--- src/rtl/mem_bist_pkg.sv ---
// Shared types and constants for the memory BIST controller.
// Holds the march state encoding and the data-pattern selectors.
package mem_bist_pkg;

    typedef enum logic [2:0] {
        IDLE,
        WR_ZERO,
        RD_ZERO,
        WR_ADDR,
        RD_ADDR,
        DONE
    } bist_state_t;

    // Data pattern used by the current phase: all zeros or the address itself.
    localparam logic PAT_ZERO = 1'b0;
    localparam logic PAT_ADDR = 1'b1;

    localparam int DEFAULT_ERR_WIDTH = 16;

endpackage

--- src/rtl/mem_bist_checker.sv ---
// Read-data checker: aligns expected data with the registered memory output,
// counts mismatches (saturating) and captures the first failing location.
module mem_bist_checker
    import mem_bist_pkg::*;
#(
    parameter int ADDR_WIDTH = 9,
    parameter int DATA_WIDTH = 8,
    parameter int ERR_WIDTH  = DEFAULT_ERR_WIDTH
) (
    input  logic                  clk,
    input  logic                  rst,
    input  logic                  clr,
    input  logic                  rd,
    input  logic [ADDR_WIDTH-1:0] addr,
    input  logic [DATA_WIDTH-1:0] exp_data,
    input  logic [DATA_WIDTH-1:0] data_out,
    output logic [ERR_WIDTH-1:0]  error_count,
    output logic [ADDR_WIDTH-1:0] fail_addr,
    output logic [DATA_WIDTH-1:0] fail_data
);

    logic                  chk_v;
    logic [ADDR_WIDTH-1:0] chk_addr;
    logic [DATA_WIDTH-1:0] chk_exp;
    logic                  mismatch;

    assign mismatch = chk_v && (data_out != chk_exp);

    always_ff @(posedge clk or posedge rst) begin
        if (rst) begin
            chk_v       <= 1'b0;
            chk_addr    <= '0;
            chk_exp     <= '0;
            error_count <= '0;
            fail_addr   <= '0;
            fail_data   <= '0;
        end else begin
            // Memory output is registered, so the strobe's address and
            // expectation ride one cycle behind it to meet the data.
            chk_v    <= rd;
            chk_addr <= addr;
            chk_exp  <= exp_data;
            if (clr) begin
                error_count <= '0;
                fail_addr   <= '0;
                fail_data   <= '0;
            end else if (mismatch) begin
                if (error_count != '1) begin
                    error_count <= error_count + ERR_WIDTH'(1);
                end
                // A zero count means no earlier mismatch in this run.
                if (error_count == '0) begin
                    fail_addr <= chk_addr;
                    fail_data <= data_out;
                end
            end
        end
    end

endmodule

--- src/rtl/mem_bist_ctrl.sv ---
// March BIST initiator: write 0, read 0, write address pattern, read it back.
// Owns the phase FSM and address counter; all memory strobes are registered.
module mem_bist_ctrl
    import mem_bist_pkg::*;
#(
    parameter int ADDR_WIDTH = 9,
    parameter int DATA_WIDTH = 8,
    parameter int MEM_DEPTH  = 512,
    parameter int ERR_WIDTH  = DEFAULT_ERR_WIDTH
) (
    input  logic                  clk,
    input  logic                  rst,
    input  logic                  start,
    output logic                  busy,
    output logic                  done,
    output logic                  pass,
    output logic [ERR_WIDTH-1:0]  error_count,
    output logic [ADDR_WIDTH-1:0] fail_addr,
    output logic [DATA_WIDTH-1:0] fail_data,
    output logic                  mem_read,
    output logic                  mem_write,
    output logic [ADDR_WIDTH-1:0] mem_addr,
    output logic [DATA_WIDTH-1:0] mem_data_in,
    input  logic [DATA_WIDTH-1:0] mem_data_out
);

    // One extra counter bit lets read phases count through the drain slot
    // (cnt == MEM_DEPTH) without wrapping.
    localparam int CNT_W = ADDR_WIDTH + 1;
    localparam logic [CNT_W-1:0] LAST_WR = CNT_W'(MEM_DEPTH - 1);
    localparam logic [CNT_W-1:0] LAST_RD = CNT_W'(MEM_DEPTH);

    bist_state_t           state, next_state;
    logic [CNT_W-1:0]      cnt, next_cnt;
    logic                  start_ok;
    logic                  pat_sel;
    logic [DATA_WIDTH-1:0] pattern;
    logic                  nxt_read, nxt_write;
    logic [ADDR_WIDTH-1:0] nxt_addr;
    logic [DATA_WIDTH-1:0] nxt_data, nxt_exp;
    logic [DATA_WIDTH-1:0] exp_data;

    assign start_ok = start && (state == IDLE || state == DONE);

    // State register, counter and registered memory strobes.
    always_ff @(posedge clk or posedge rst) begin
        if (rst) begin
            state       <= IDLE;
            cnt         <= '0;
            mem_read    <= 1'b0;
            mem_write   <= 1'b0;
            mem_addr    <= '0;
            mem_data_in <= '0;
            exp_data    <= '0;
        end else begin
            // NOTE: non-blocking so every flop samples pre-edge values.
            state       <= next_state;
            cnt         <= next_cnt;
            mem_read    <= nxt_read;
            mem_write   <= nxt_write;
            mem_addr    <= nxt_addr;
            mem_data_in <= nxt_data;
            exp_data    <= nxt_exp;
        end
    end

    always_comb begin
        // NOTE: defaults first so no path leaves a signal unassigned (latch).
        next_state = state;
        next_cnt   = cnt;
        unique case (state)
            IDLE, DONE: begin
                if (start) begin
                    next_state = WR_ZERO;
                    next_cnt   = '0;
                end
            end
            WR_ZERO: begin
                if (cnt == LAST_WR) begin
                    next_state = RD_ZERO;
                    next_cnt   = '0;
                end else begin
                    next_cnt = cnt + CNT_W'(1);
                end
            end
            RD_ZERO: begin
                if (cnt == LAST_RD) begin
                    next_state = WR_ADDR;
                    next_cnt   = '0;
                end else begin
                    next_cnt = cnt + CNT_W'(1);
                end
            end
            WR_ADDR: begin
                if (cnt == LAST_WR) begin
                    next_state = RD_ADDR;
                    next_cnt   = '0;
                end else begin
                    next_cnt = cnt + CNT_W'(1);
                end
            end
            RD_ADDR: begin
                if (cnt == LAST_RD) begin
                    next_state = DONE;
                    next_cnt   = '0;
                end else begin
                    next_cnt = cnt + CNT_W'(1);
                end
            end
            default: begin
                next_state = IDLE;
                next_cnt   = '0;
            end
        endcase
    end

    // Strobes are decoded from the upcoming state so they register in step with it.
    always_comb begin
        pat_sel   = (next_state == WR_ADDR || next_state == RD_ADDR) ? PAT_ADDR : PAT_ZERO;
        nxt_write = (next_state == WR_ZERO || next_state == WR_ADDR);
        nxt_read  = (next_state == RD_ZERO || next_state == RD_ADDR) && (next_cnt != LAST_RD);
        nxt_addr  = (nxt_read || nxt_write) ? next_cnt[ADDR_WIDTH-1:0] : '0;
        pattern   = (pat_sel == PAT_ADDR) ? DATA_WIDTH'(next_cnt[ADDR_WIDTH-1:0]) : '0;
        nxt_data  = nxt_write ? pattern : '0;
        nxt_exp   = nxt_read ? pattern : '0;
    end

    assign busy = (state == WR_ZERO) || (state == RD_ZERO) ||
                  (state == WR_ADDR) || (state == RD_ADDR);
    assign done = (state == DONE);
    assign pass = done && (error_count == '0);

    mem_bist_checker #(
        .ADDR_WIDTH (ADDR_WIDTH),
        .DATA_WIDTH (DATA_WIDTH),
        .ERR_WIDTH  (ERR_WIDTH)
    ) u_checker (
        .clk         (clk),
        .rst         (rst),
        .clr         (start_ok),
        .rd          (mem_read),
        .addr        (mem_addr),
        .exp_data    (exp_data),
        .data_out    (mem_data_out),
        .error_count (error_count),
        .fail_addr   (fail_addr),
        .fail_data   (fail_data)
    );

endmodule
--- config.mk ---
export PLATFORM = ihp-sg13g2
export DESIGN_NAME = mem_bist_ctrl
export DESIGN_NICKNAME = d
export VERILOG_FILES = /design/src/rtl/mem_bist_pkg.sv /design/src/rtl/mem_bist_checker.sv /design/src/rtl/mem_bist_ctrl.sv
export SDC_FILE = /design/constraint.sdc
export NUM_CORES = 1
export LEC_CHECK = 0
export ABC_CLOCK_PERIOD_IN_PS = 2000
export BUFFER_PORTS_ARGS = -buffer_cell sg13g2_buf_2
export CORE_MARGIN = 24
export CORE_UTILIZATION = 40
export CTS_CLUSTER_DIAMETER = 120
export DETAILED_ROUTE_END_ITERATION = 16
export HOLD_SLACK_MARGIN = 0.05
export MAX_ROUTING_LAYER = Metal4
export PLACE_DENSITY = 0.61
export SLEW_MARGIN = 20
export SYNTH_ARGS = -nofsm -noshare
export SYNTH_HDL_FRONTEND = slang
export SYNTH_SLANG_ARGS = --single-unit
--- constraint.sdc ---
create_clock -name clk -period 2 [get_ports clk]
set_input_delay 0.1 -clock clk [delete_from_list [all_inputs] [get_ports clk]]
set_output_delay 0.1 -clock clk [all_outputs]
set_load 0.1 [all_outputs]
Word level (Yosys, flattened, before mapping)

Index checks and enable logic that the tools add are counted.

Output and inout bits: 55
Logic and storage cells: 75
Bits of input ports: 11
Flip-flop bits (word level): 91

Reductions and logical operators: 22
Eq/ne operators: 14
Add/sub/neg operators: 2
Mux-type cells: 24

Operator list:

| operator              | number |
|---|---|
| $mux 16               | 3 |
| $mux 8                | 6 |
| $mux 9                | 4 |
| $mux 10               | 3 |
| $pmux 10 s3           | 1 |
| $add 16x1->16 const B | 1 |
| $logic_not 16->1      | 1 |
| $ne 16x16->1 const B  | 1 |
| $mux 3                | 5 |
| $pmux 3 s5            | 1 |
| $eq 3x2->1 const B    | 4 |
| $add 10x1->10 const B | 1 |
| $eq 10x10->1 const B  | 1 |
| $eq 10x9->1 const B   | 1 |
| $ne 10x10->1 const B  | 1 |
| $eq 3x3->1 const B    | 3 |
| $logic_or 1x1->1      | 8 |
| $ne 8x8->1            | 1 |
| $eq 3x1->1 const B    | 2 |
| $reduce_bool 2->1     | 3 |
| $reduce_or 2->1       | 3 |
| $logic_and 1x1->1     | 4 |
| $reduce_and 2->1      | 2 |
| $logic_not 3->1       | 1 |
| $mux 1                | 1 |

Longest topological paths before layout

Gate-level depths: netlist (run 1).

Word-level depth: 8
Gate-level depth with buffers: 9

Hierarchy

A second synthesis (run 1) with hierarchy kept.

Cell total of the unflattened synthesis: 415
Area, all modules: 7907.0 um^2

By module, submodules not included:

| module           | cells each | times used | area an instance (um^2) | sequential area each (um^2) |
|---|---|---|---|---|
| mem_bist_checker | 211        | 1          | 4294.7                  | 2498.4 |
| mem_bist_ctrl    | 204        | 1          | 3612.4                  | 1959.6 |

Least setup slack after synthesis (run 1)

Ideal clock, no wire load.

Path kind: register -> output
Start point: register u_checker.error_count[0]
End point: output port pass
Setup slack: 0.144 ns
Path buffers: 0
Cell stages (with the launch flop): 4
Arrival: 1.756 ns
Data required time: 1.900 ns
Path through: dfrbpq_1 > nor4_1 > nand4_1 > nor3_1

Cells in the longest elaborated chain, start to end: 2

RTL lines:

| element                  | RTL line               | text |
|---|---|---|
| start: declaration       | mem_bist_checker.sv:17 | `output logic [ERR_WIDTH-1:0] error_count,` |
| start signal: assignment | mem_bist_checker.sv:49 | `error_count <= error_count + ERR_WIDTH'(1);` |
| $logic_not 16->1         | mem_bist_ctrl.sv:131   | `assign pass = done && (error_count == '0);` |
| $logic_and 1x1->1        | mem_bist_ctrl.sv:131   |  |
| end: declaration         | mem_bist_ctrl.sv:16    | `output logic pass,` |

No other way between the ends.

Worst setup path in the final report (run 1)

Start point: input port mem_data_out[1]
End point: register u_checker.fail_addr[0]

Cells in the longest elaborated chain, start to end: 4

RTL lines:

| element                     | RTL line               | text |
|---|---|---|
| start: declaration          | mem_bist_ctrl.sv:24    | `input logic [DATA_WIDTH-1:0] mem_data_out` |
| $ne 8x8->1                  | mem_bist_checker.sv:27 | `assign mismatch = chk_v && (data_out != chk_exp);` |
| $logic_and 1x1->1           | mem_bist_checker.sv:27 |  |
| $reduce_bool 2->1 (no line) | n/a                    |  |
| $reduce_and 2->1 (no line)  | n/a                    |  |
| end signal: assignment      | mem_bist_checker.sv:53 | `fail_addr <= chk_addr;` |
| end: declaration            | mem_bist_checker.sv:18 | `output logic [ADDR_WIDTH-1:0] fail_addr,` |

No other way between the ends.
A chain may end at the register's enable or synchronous reset.

==> results.json, run 1 <==
{
  "yosysSeqAreaShare_pct": 61.5,
  "rrSetupSlack_ns": 0.48,
  "crit_type": "input port to register",
  "synth_area_sq_um": 7240,
  "synthCells": 384,
  "crit_path_frequent_cell": "a21oi_1",
  "p_int_w": 0.00355,
  "final.setup.tns_ns": 0,
  "syn_to_final_growth_pct": 16.4,
  "path_cells": "dlygate4sd3_1, buf_2, xor2_1, nor4_1, a21oi_1, and2_1, buf_1, nand2b_1, a21oi_1",
  "fin_crit_ns": 1.58,
  "setup_violations": 0,
  "worst_r2r_endpoint": "u_checker.fail_addr[0]",
  "synth_nets": 395,
  "pwr_density_cell_nw_per_um2": 551,
  "fanout_violations": 1,
  "final_nets": 500,
  "route.detailed.drc": 0,
  "numCtsBuffers": 17,
  "critical_path.max_fanout": 8,
  "dp_hpwl_um": 10100,
  "rsz0062_at_grt": "false",
  "final_core_util_pct": 48.8,
  "p_seq_share_pct": 61.3,
  "synth_largest_area_cell": "dfrbpq_1",
  "grt_max_degree": 17,
  "synth_cell_types": 32,
  "drive_gt1_share_pct": 18.9,
  "synth.top_cells.by_area": "dfrbpq_1 (62%), a21oi_1 (4.1%), nor2_1 (4.1%), xor2_1 (3.6%), nand2_1 (3.2%)",
  "die_w_um": 183,
  "pwr-share-clk_pct": 22.6,
  "initial_utilization_pct": 41.9,
  "die_area_sq_um": 33300,
  "fin_crit_sh_pct": 79.2,
  "ant_nets": 0,
  "grtUsageTotal_pct": 7.43,
  "slowest_delay_ns": 0.37,
  "antenna_found_initial": 0,
  "tritoncts": "built",
  "grt_pass1_vias": 3019,
  "cts.sinks": 91,
  "viasPerCell": 6.08,
  "cp.required_ns": 2.20,
  "leakage_nw": 594,
  "wire_per_inst_um": 26.6,
  "r2r_start": "u_checker.chk_exp[1]",
  "placementRows": 34,
  "p_comb_share_pct": 16.0,
  "post-cts-setup-buffers": 0,
  "io_pins": 66,
  "grt_overflow": 0,
  "holdWs_ns": 0.0817,
  "arrival_ns": 1.79,
  "die_h_um": 183,
  "maxCapViolations": 0,
  "final_common_cell": "dfrbpq_1",
  "slowest_stage": "dlygate4sd3_1",
  "p_switching_w": 0.00110,
  "tightest_slew_ns": 0.517,
  "ys_warn_count": 1,
  "dpl.cell_count": 462,
  "violations": "fanout limit",
  "finalMaxSlewViolations": 0,
  "yosysTopAreaCellShare_pct": 61.5,
  "fin_cells": 492,
  "cp-end-kind": "register",
  "rr_worst_depth": 7,
  "drtIter0Drc": 173,
  "hp-class": "input port to async pin",
  "hold_viol": 0,
  "grt_pass1_wl_um": 20200,
  "n_antenna_cell": 0,
  "start_kind": "input port",
  "cts_buffer_depth": 2,
  "coreArea_sq_um": 17300,
  "ys_seq_elements": 91,
  "cts-root-buf": "buf_4",
  "swShare_pct": 23.6,
  "status": "finished, violations left",
  "routabilityCongestion": 0.639,
  "worst_clock_skew_ns": 0.00731,
  "drtPass1Iterations": 4,
  "num_vias": 2990,
  "taps": 0,
  "io_buffer_count": 65,
  "relSlewSlack_pct": 79.4,
  "synth.avg_cell_area_sq_um": 18.9,
  "wl_um": 13100,
  "clk_latency_ns": 0.33,
  "post_cts_resized": 0,
  "cts.clk_slew.worst_paths_ns": 0.03,
  "peakVddDrop_v": 0.0212,
  "max_freq_mhz": 631,
  "htreeDepth": 4,
  "final_cell_mix": "dfrbpq_1 (91), buf_2 (67), nor2_1 (41), a21oi_1 (33), nand2_1 (32)"
}
==> power by group through the flow <==
stage / combinational, W / clock (W) / sequential (W)
6_report: 0.000745 / 0.00105 / 0.00285
5_1_grt: 0.000790 / 0.00114 / 0.00287
4_1_cts: 0.000745 / 0.00108 / 0.00285
3_5_place_dp: 0.000734 / 0 / 0.00287
3_3_place_gp: 0.000739 / 0 / 0.00287
2_1_floorplan: 0.000281 / 0 / 0.00316
==> stage by stage <==
step	power, W	area [sq um]	setup slack [ns]
after floorplan	0.00344	7240	0.121
after global placement	0.00361	7880	0.513
after detailed placement	0.00361	7880	0.483
after CTS	0.00467	8430	0.437
after global routing	0.00480	8430	0.312
final	0.00465	8430	0.415
==> area by class of cell <==
class	count	area [sq um]
multi-input cells	256	2500
flip-flops and latches	91	4460
inverters	19	103
clock buffers	17	392
repair buffers	104	949
clock inverters	5	27.2
fillers	1000	8840
==> worst max-delay path, delay by kind of cell <==
| family | cells | cell delay [ns] |
|---|---|---|
| buffers and inverters | 3 | 0.62 |
| xor gates and xnor gates | 1 | 0.10 |
| AOI/OAI and AO/OA | 2 | 0.34 |
| and+or+nand+nor | 3 | 0.63 |
==> worst max path at each step <==
stage / startpoint / end
floorplan: rst / cnt[0]
global placement: mem_data_out[1] / u_checker.fail_addr[0]
detailed placement: mem_data_out[0] / u_checker.fail_addr[0]
CTS: mem_data_out[1] / u_checker.fail_addr[0]
global route: mem_data_out[1] / u_checker.fail_data[3]
finish: mem_data_out[1] / u_checker.fail_addr[0]
==> per-layer routing <==
| metal | wire length [um] | GRT usage [%] |
|---|---|---|
| Metal2 | 7090 | 13.6 |
| Metal3 | 5690 | 8.42 |
| Metal4 | 315 | 0 |
| Metal5 | 0 | - |
==> cell usage after synthesis (all sizes together) <==
cell type / count
a21o: 4
a21oi: 33
a221oi: 2
a22oi: 3
and2: 18
and3: 4
and4: 2
buf: 18
dfrbpq: 91
inv: 19
mux2: 3
nand2: 32
nand2b: 22
nand3: 10
nand3b: 1
nand4: 11
nor2: 48
nor2b: 2
nor3: 8
nor4: 10
o21ai: 10
or2: 4
or3: 2
or4: 3
xnor2: 6
xor2: 18
==> kinds of logic after synthesis <==
kind of cell / count (synthesis) / synth area share [%]
AO/OA/AOI/OAI: 52 / 6.94
flip-flops: 91 / 61.5
XOR/XNOR: 24 / 4.81
multiplexers: 3 / 0.752
buffers and inverters: 37 / 3.93
AND/OR/NAND/NOR: 177 / 22.0
==> state kept, by name, indices dropped and copies added (netlist names) <==
name and cells:
u_checker.fail_addr 9, mem_read 1, u_checker.error_count 16, u_checker.chk_v 1
mem_write 1, mem_data_in 8, exp_data 8, mem_addr 9
state 3, u_checker.fail_data 8, cnt 10, u_checker.chk_exp 8
u_checker.chk_addr 9
==> what timing repair did <==
action / in CTS / in global routing
endpoints found under the hold margin: 8 / 0
hold buffers: 8 / 0
endpoints found under the setup margin: 0 / 0
No activity file was read; power rests on OpenSTA's default activity.
==> inputs of run 2 (changes only) <==
Settings changed: ABC_CLOCK_PERIOD_IN_PS 2000 to 1400.
Clock period 2 ns to 1.4 ns, I/O delays scaled along.
==> run 2 against run 1 <==
  * The flow still finishes with violations (fanout limit)
  * Clock-buffer cell count up 10
  * Critical endpoint is now pass
  * Largest cell class unchanged
  * Critical path depth decreased by 4
  * Highest routed layer unchanged
  * Cell count is 8.7% higher
==> results.json, run 2 (synthesis results as in run 1) <==
{
  "status": "finished, violations left",
  "violations": "fanout limit",
  "htreeDepth": 4,
  "routabilityCongestion": 0.627,
  "maxCapViolations": 0,
  "hold_viol": 0,
  "grt_pass1_wl_um": 21500,
  "crit_type": "register to primary output",
  "wl_um": 13700,
  "cts_buffer_depth": 2,
  "worst_r2r_endpoint": "u_checker.fail_data[4]",
  "dp_hpwl_um": 10500,
  "drtPass1Iterations": 4,
  "final_cell_mix": "dfrbpq_1 (75), buf_2 (72), buf_1 (61), nor2_1 (41)",
  "cts.sinks": 91,
  "initial_utilization_pct": 41.9,
  "p_int_w": 0.00519,
  "finalMaxSlewViolations": 0,
  "cp-end-kind": "primary output",
  "clk_latency_ns": 0.33,
  "fin_crit_sh_pct": 95.1,
  "final_core_util_pct": 51.7,
  "coreArea_sq_um": 17300,
  "critical_path.max_fanout": 5,
  "drive_gt1_share_pct": 23.7,
  "wire_per_inst_um": 25.6,
  "n_antenna_cell": 0,
  "fin_cells": 535,
  "drtIter0Drc": 123,
  "grt_pass1_vias": 3239,
  "ant_nets": 0,
  "final_nets": 533,
  "relSlewSlack_pct": 88.7,
  "worst_clock_skew_ns": 0.00596,
  "p_switching_w": 0.00161,
  "fanout_violations": 1,
  "antenna_found_initial": 0,
  "register_area_sq_um": 4490,
  "route.detailed.drc": 0,
  "fin_crit_ns": 1.33,
  "swShare_pct": 23.6,
  "final_common_cell": "dfrbpq_1",
  "p_comb_share_pct": 16.3,
  "grtUsageTotal_pct": 7.83,
  "slowest_stage": "dfrbpq_2",
  "taps": 0,
  "grt_overflow": 0,
  "tritoncts": "built",
  "grt_max_degree": 17,
  "max_freq_mhz": 751,
  "placementRows": 34,
  "start_kind": "register",
  "crit_end": "pass",
  "tightest_slew_ns": 0.283,
  "viasPerCell": 5.78,
  "rr_worst_depth": 9,
  "arrival_ns": 1.26,
  "startpoint": "u_checker.error_count[3]",
  "syn_to_final_growth_pct": 23.2,
  "largest_reg_flops": 16,
  "cts.clk_slew.worst_paths_ns": 0.04,
  "die_w_um": 183,
  "die_h_um": 183,
  "multi_input_area_sq_um": 2570,
  "rrSetupSlack_ns": 0.09,
  "numCtsBuffers": 17,
  "regMostFlops": "u_checker.error_count",
  "die_area_sq_um": 33300,
  "r2r_start": "u_checker.error_count[3]",
  "p_seq_share_pct": 60.0,
  "num-fill-cells": 974,
  "cp.required_ns": 1.33,
  "io_pins": 66,
  "total_power_w": 0.00680,
  "pwr_density_cell_nw_per_um2": 762,
  "slowest_delay_ns": 0.21,
  "top_regs": "u_checker.error_count x16, cnt x10",
  "hp-class": "register to register",
  "num_vias": 3091,
  "dpl.cell_count": 492,
  "peakVddDrop_v": 0.00952,
  "path_cells": "nor4_2, nand4_1, buf_1, nor3_2, buf_8",
  "io_buffer_count": 65,
  "pwr-share-clk_pct": 23.7,
  "cts-root-buf": "buf_4",
  "leakage_nw": 574,
  "setup_violations": 0
}
## run 2: changes by cell type in the layout (fill, tap and decap cells not counted), sizes merged
cell         previous run  this run
buf                   113       154
dlygate4sd3             8        10
## run 2: worst min path at each step
stage | to | depth (start not counted) | slack, ns | startpoint
3_3_place_gp | u_checker.chk_exp[7] | 0 | 0.19 | exp_data[7]
3_5_place_dp | u_checker.chk_exp[7] | 0 | 0.19 | exp_data[7]
4_1_cts | u_checker.chk_exp[7] | 0 | 0.19 | exp_data[7]
2_1_floorplan | u_checker.fail_data[0] | 2 | 0.18 | mem_data_out[0]
6_report | u_checker.chk_exp[7] | 0 | 0.19 | exp_data[7]
5_1_grt | u_checker.chk_exp[7] | 0 | 0.19 | exp_data[7]
## run 2: critical path, delay by kind of cell (launching register included)
| family | cells | cell delay, ns |
|---|---|---|
| DFF | 1 | 0.21 |
| buffers and inverters | 2 | 0.25 |
| and+or+nand+nor | 3 | 0.46 |
## run 2: what timing repair did
action	4_1_cts	5_1_grt
hold endpoints to repair	12	0
pin swaps	1	1
endpoints found under the setup margin	1	24
resized for setup	1	11
setup buffers	1	0
hold buffers	10	0
## run 2: metal layers
metal | GRT usage, % | wire length, um | vias up
Metal1 | - | - | 1649
Metal2 | 14.6 | 7790 | 1419
Metal3 | 8.58 | 5800 | 23
Metal5 | - | 0 | -
Metal4 | 0.0401 | 84 | 0
## run 2: area by class of cell
| class | count | share of cell area (%) |
|---|---|---|
| inverter | 19 | 1.18 |
| timing repair buffer | 137 | 14.3 |
| clock inverter | 5 | 0.305 |
| multi-input combinational | 256 | 28.8 |
| sequential | 91 | 50.3 |
| clock buffer | 27 | 5.20 |
## run 2: power groups by stage
stage	clock network, W	logic, W	registers (W)
finish	0.00161	0.00111	0.00408
global route	0.00175	0.00119	0.00411
CTS	0.00165	0.00110	0.00408
detailed placement	0	0.00108	0.00412
global placement	0	0.00108	0.00411
floorplan	0	0.000403	0.00451
## run 2: per-stage QoR
step	hold WS [ns]	worst slack (ns)	TNS, ns	cell area [sq um]
CTS	0.188	0.00836	0	8850
floorplan	0.176	0.00289	0	7280
finish	0.188	0.0691	0	8930
global placement	0.185	0.150	0	8170
detailed placement	0.187	0.109	0	8180
global route	0.191	-0.00525	-0.00525	8930
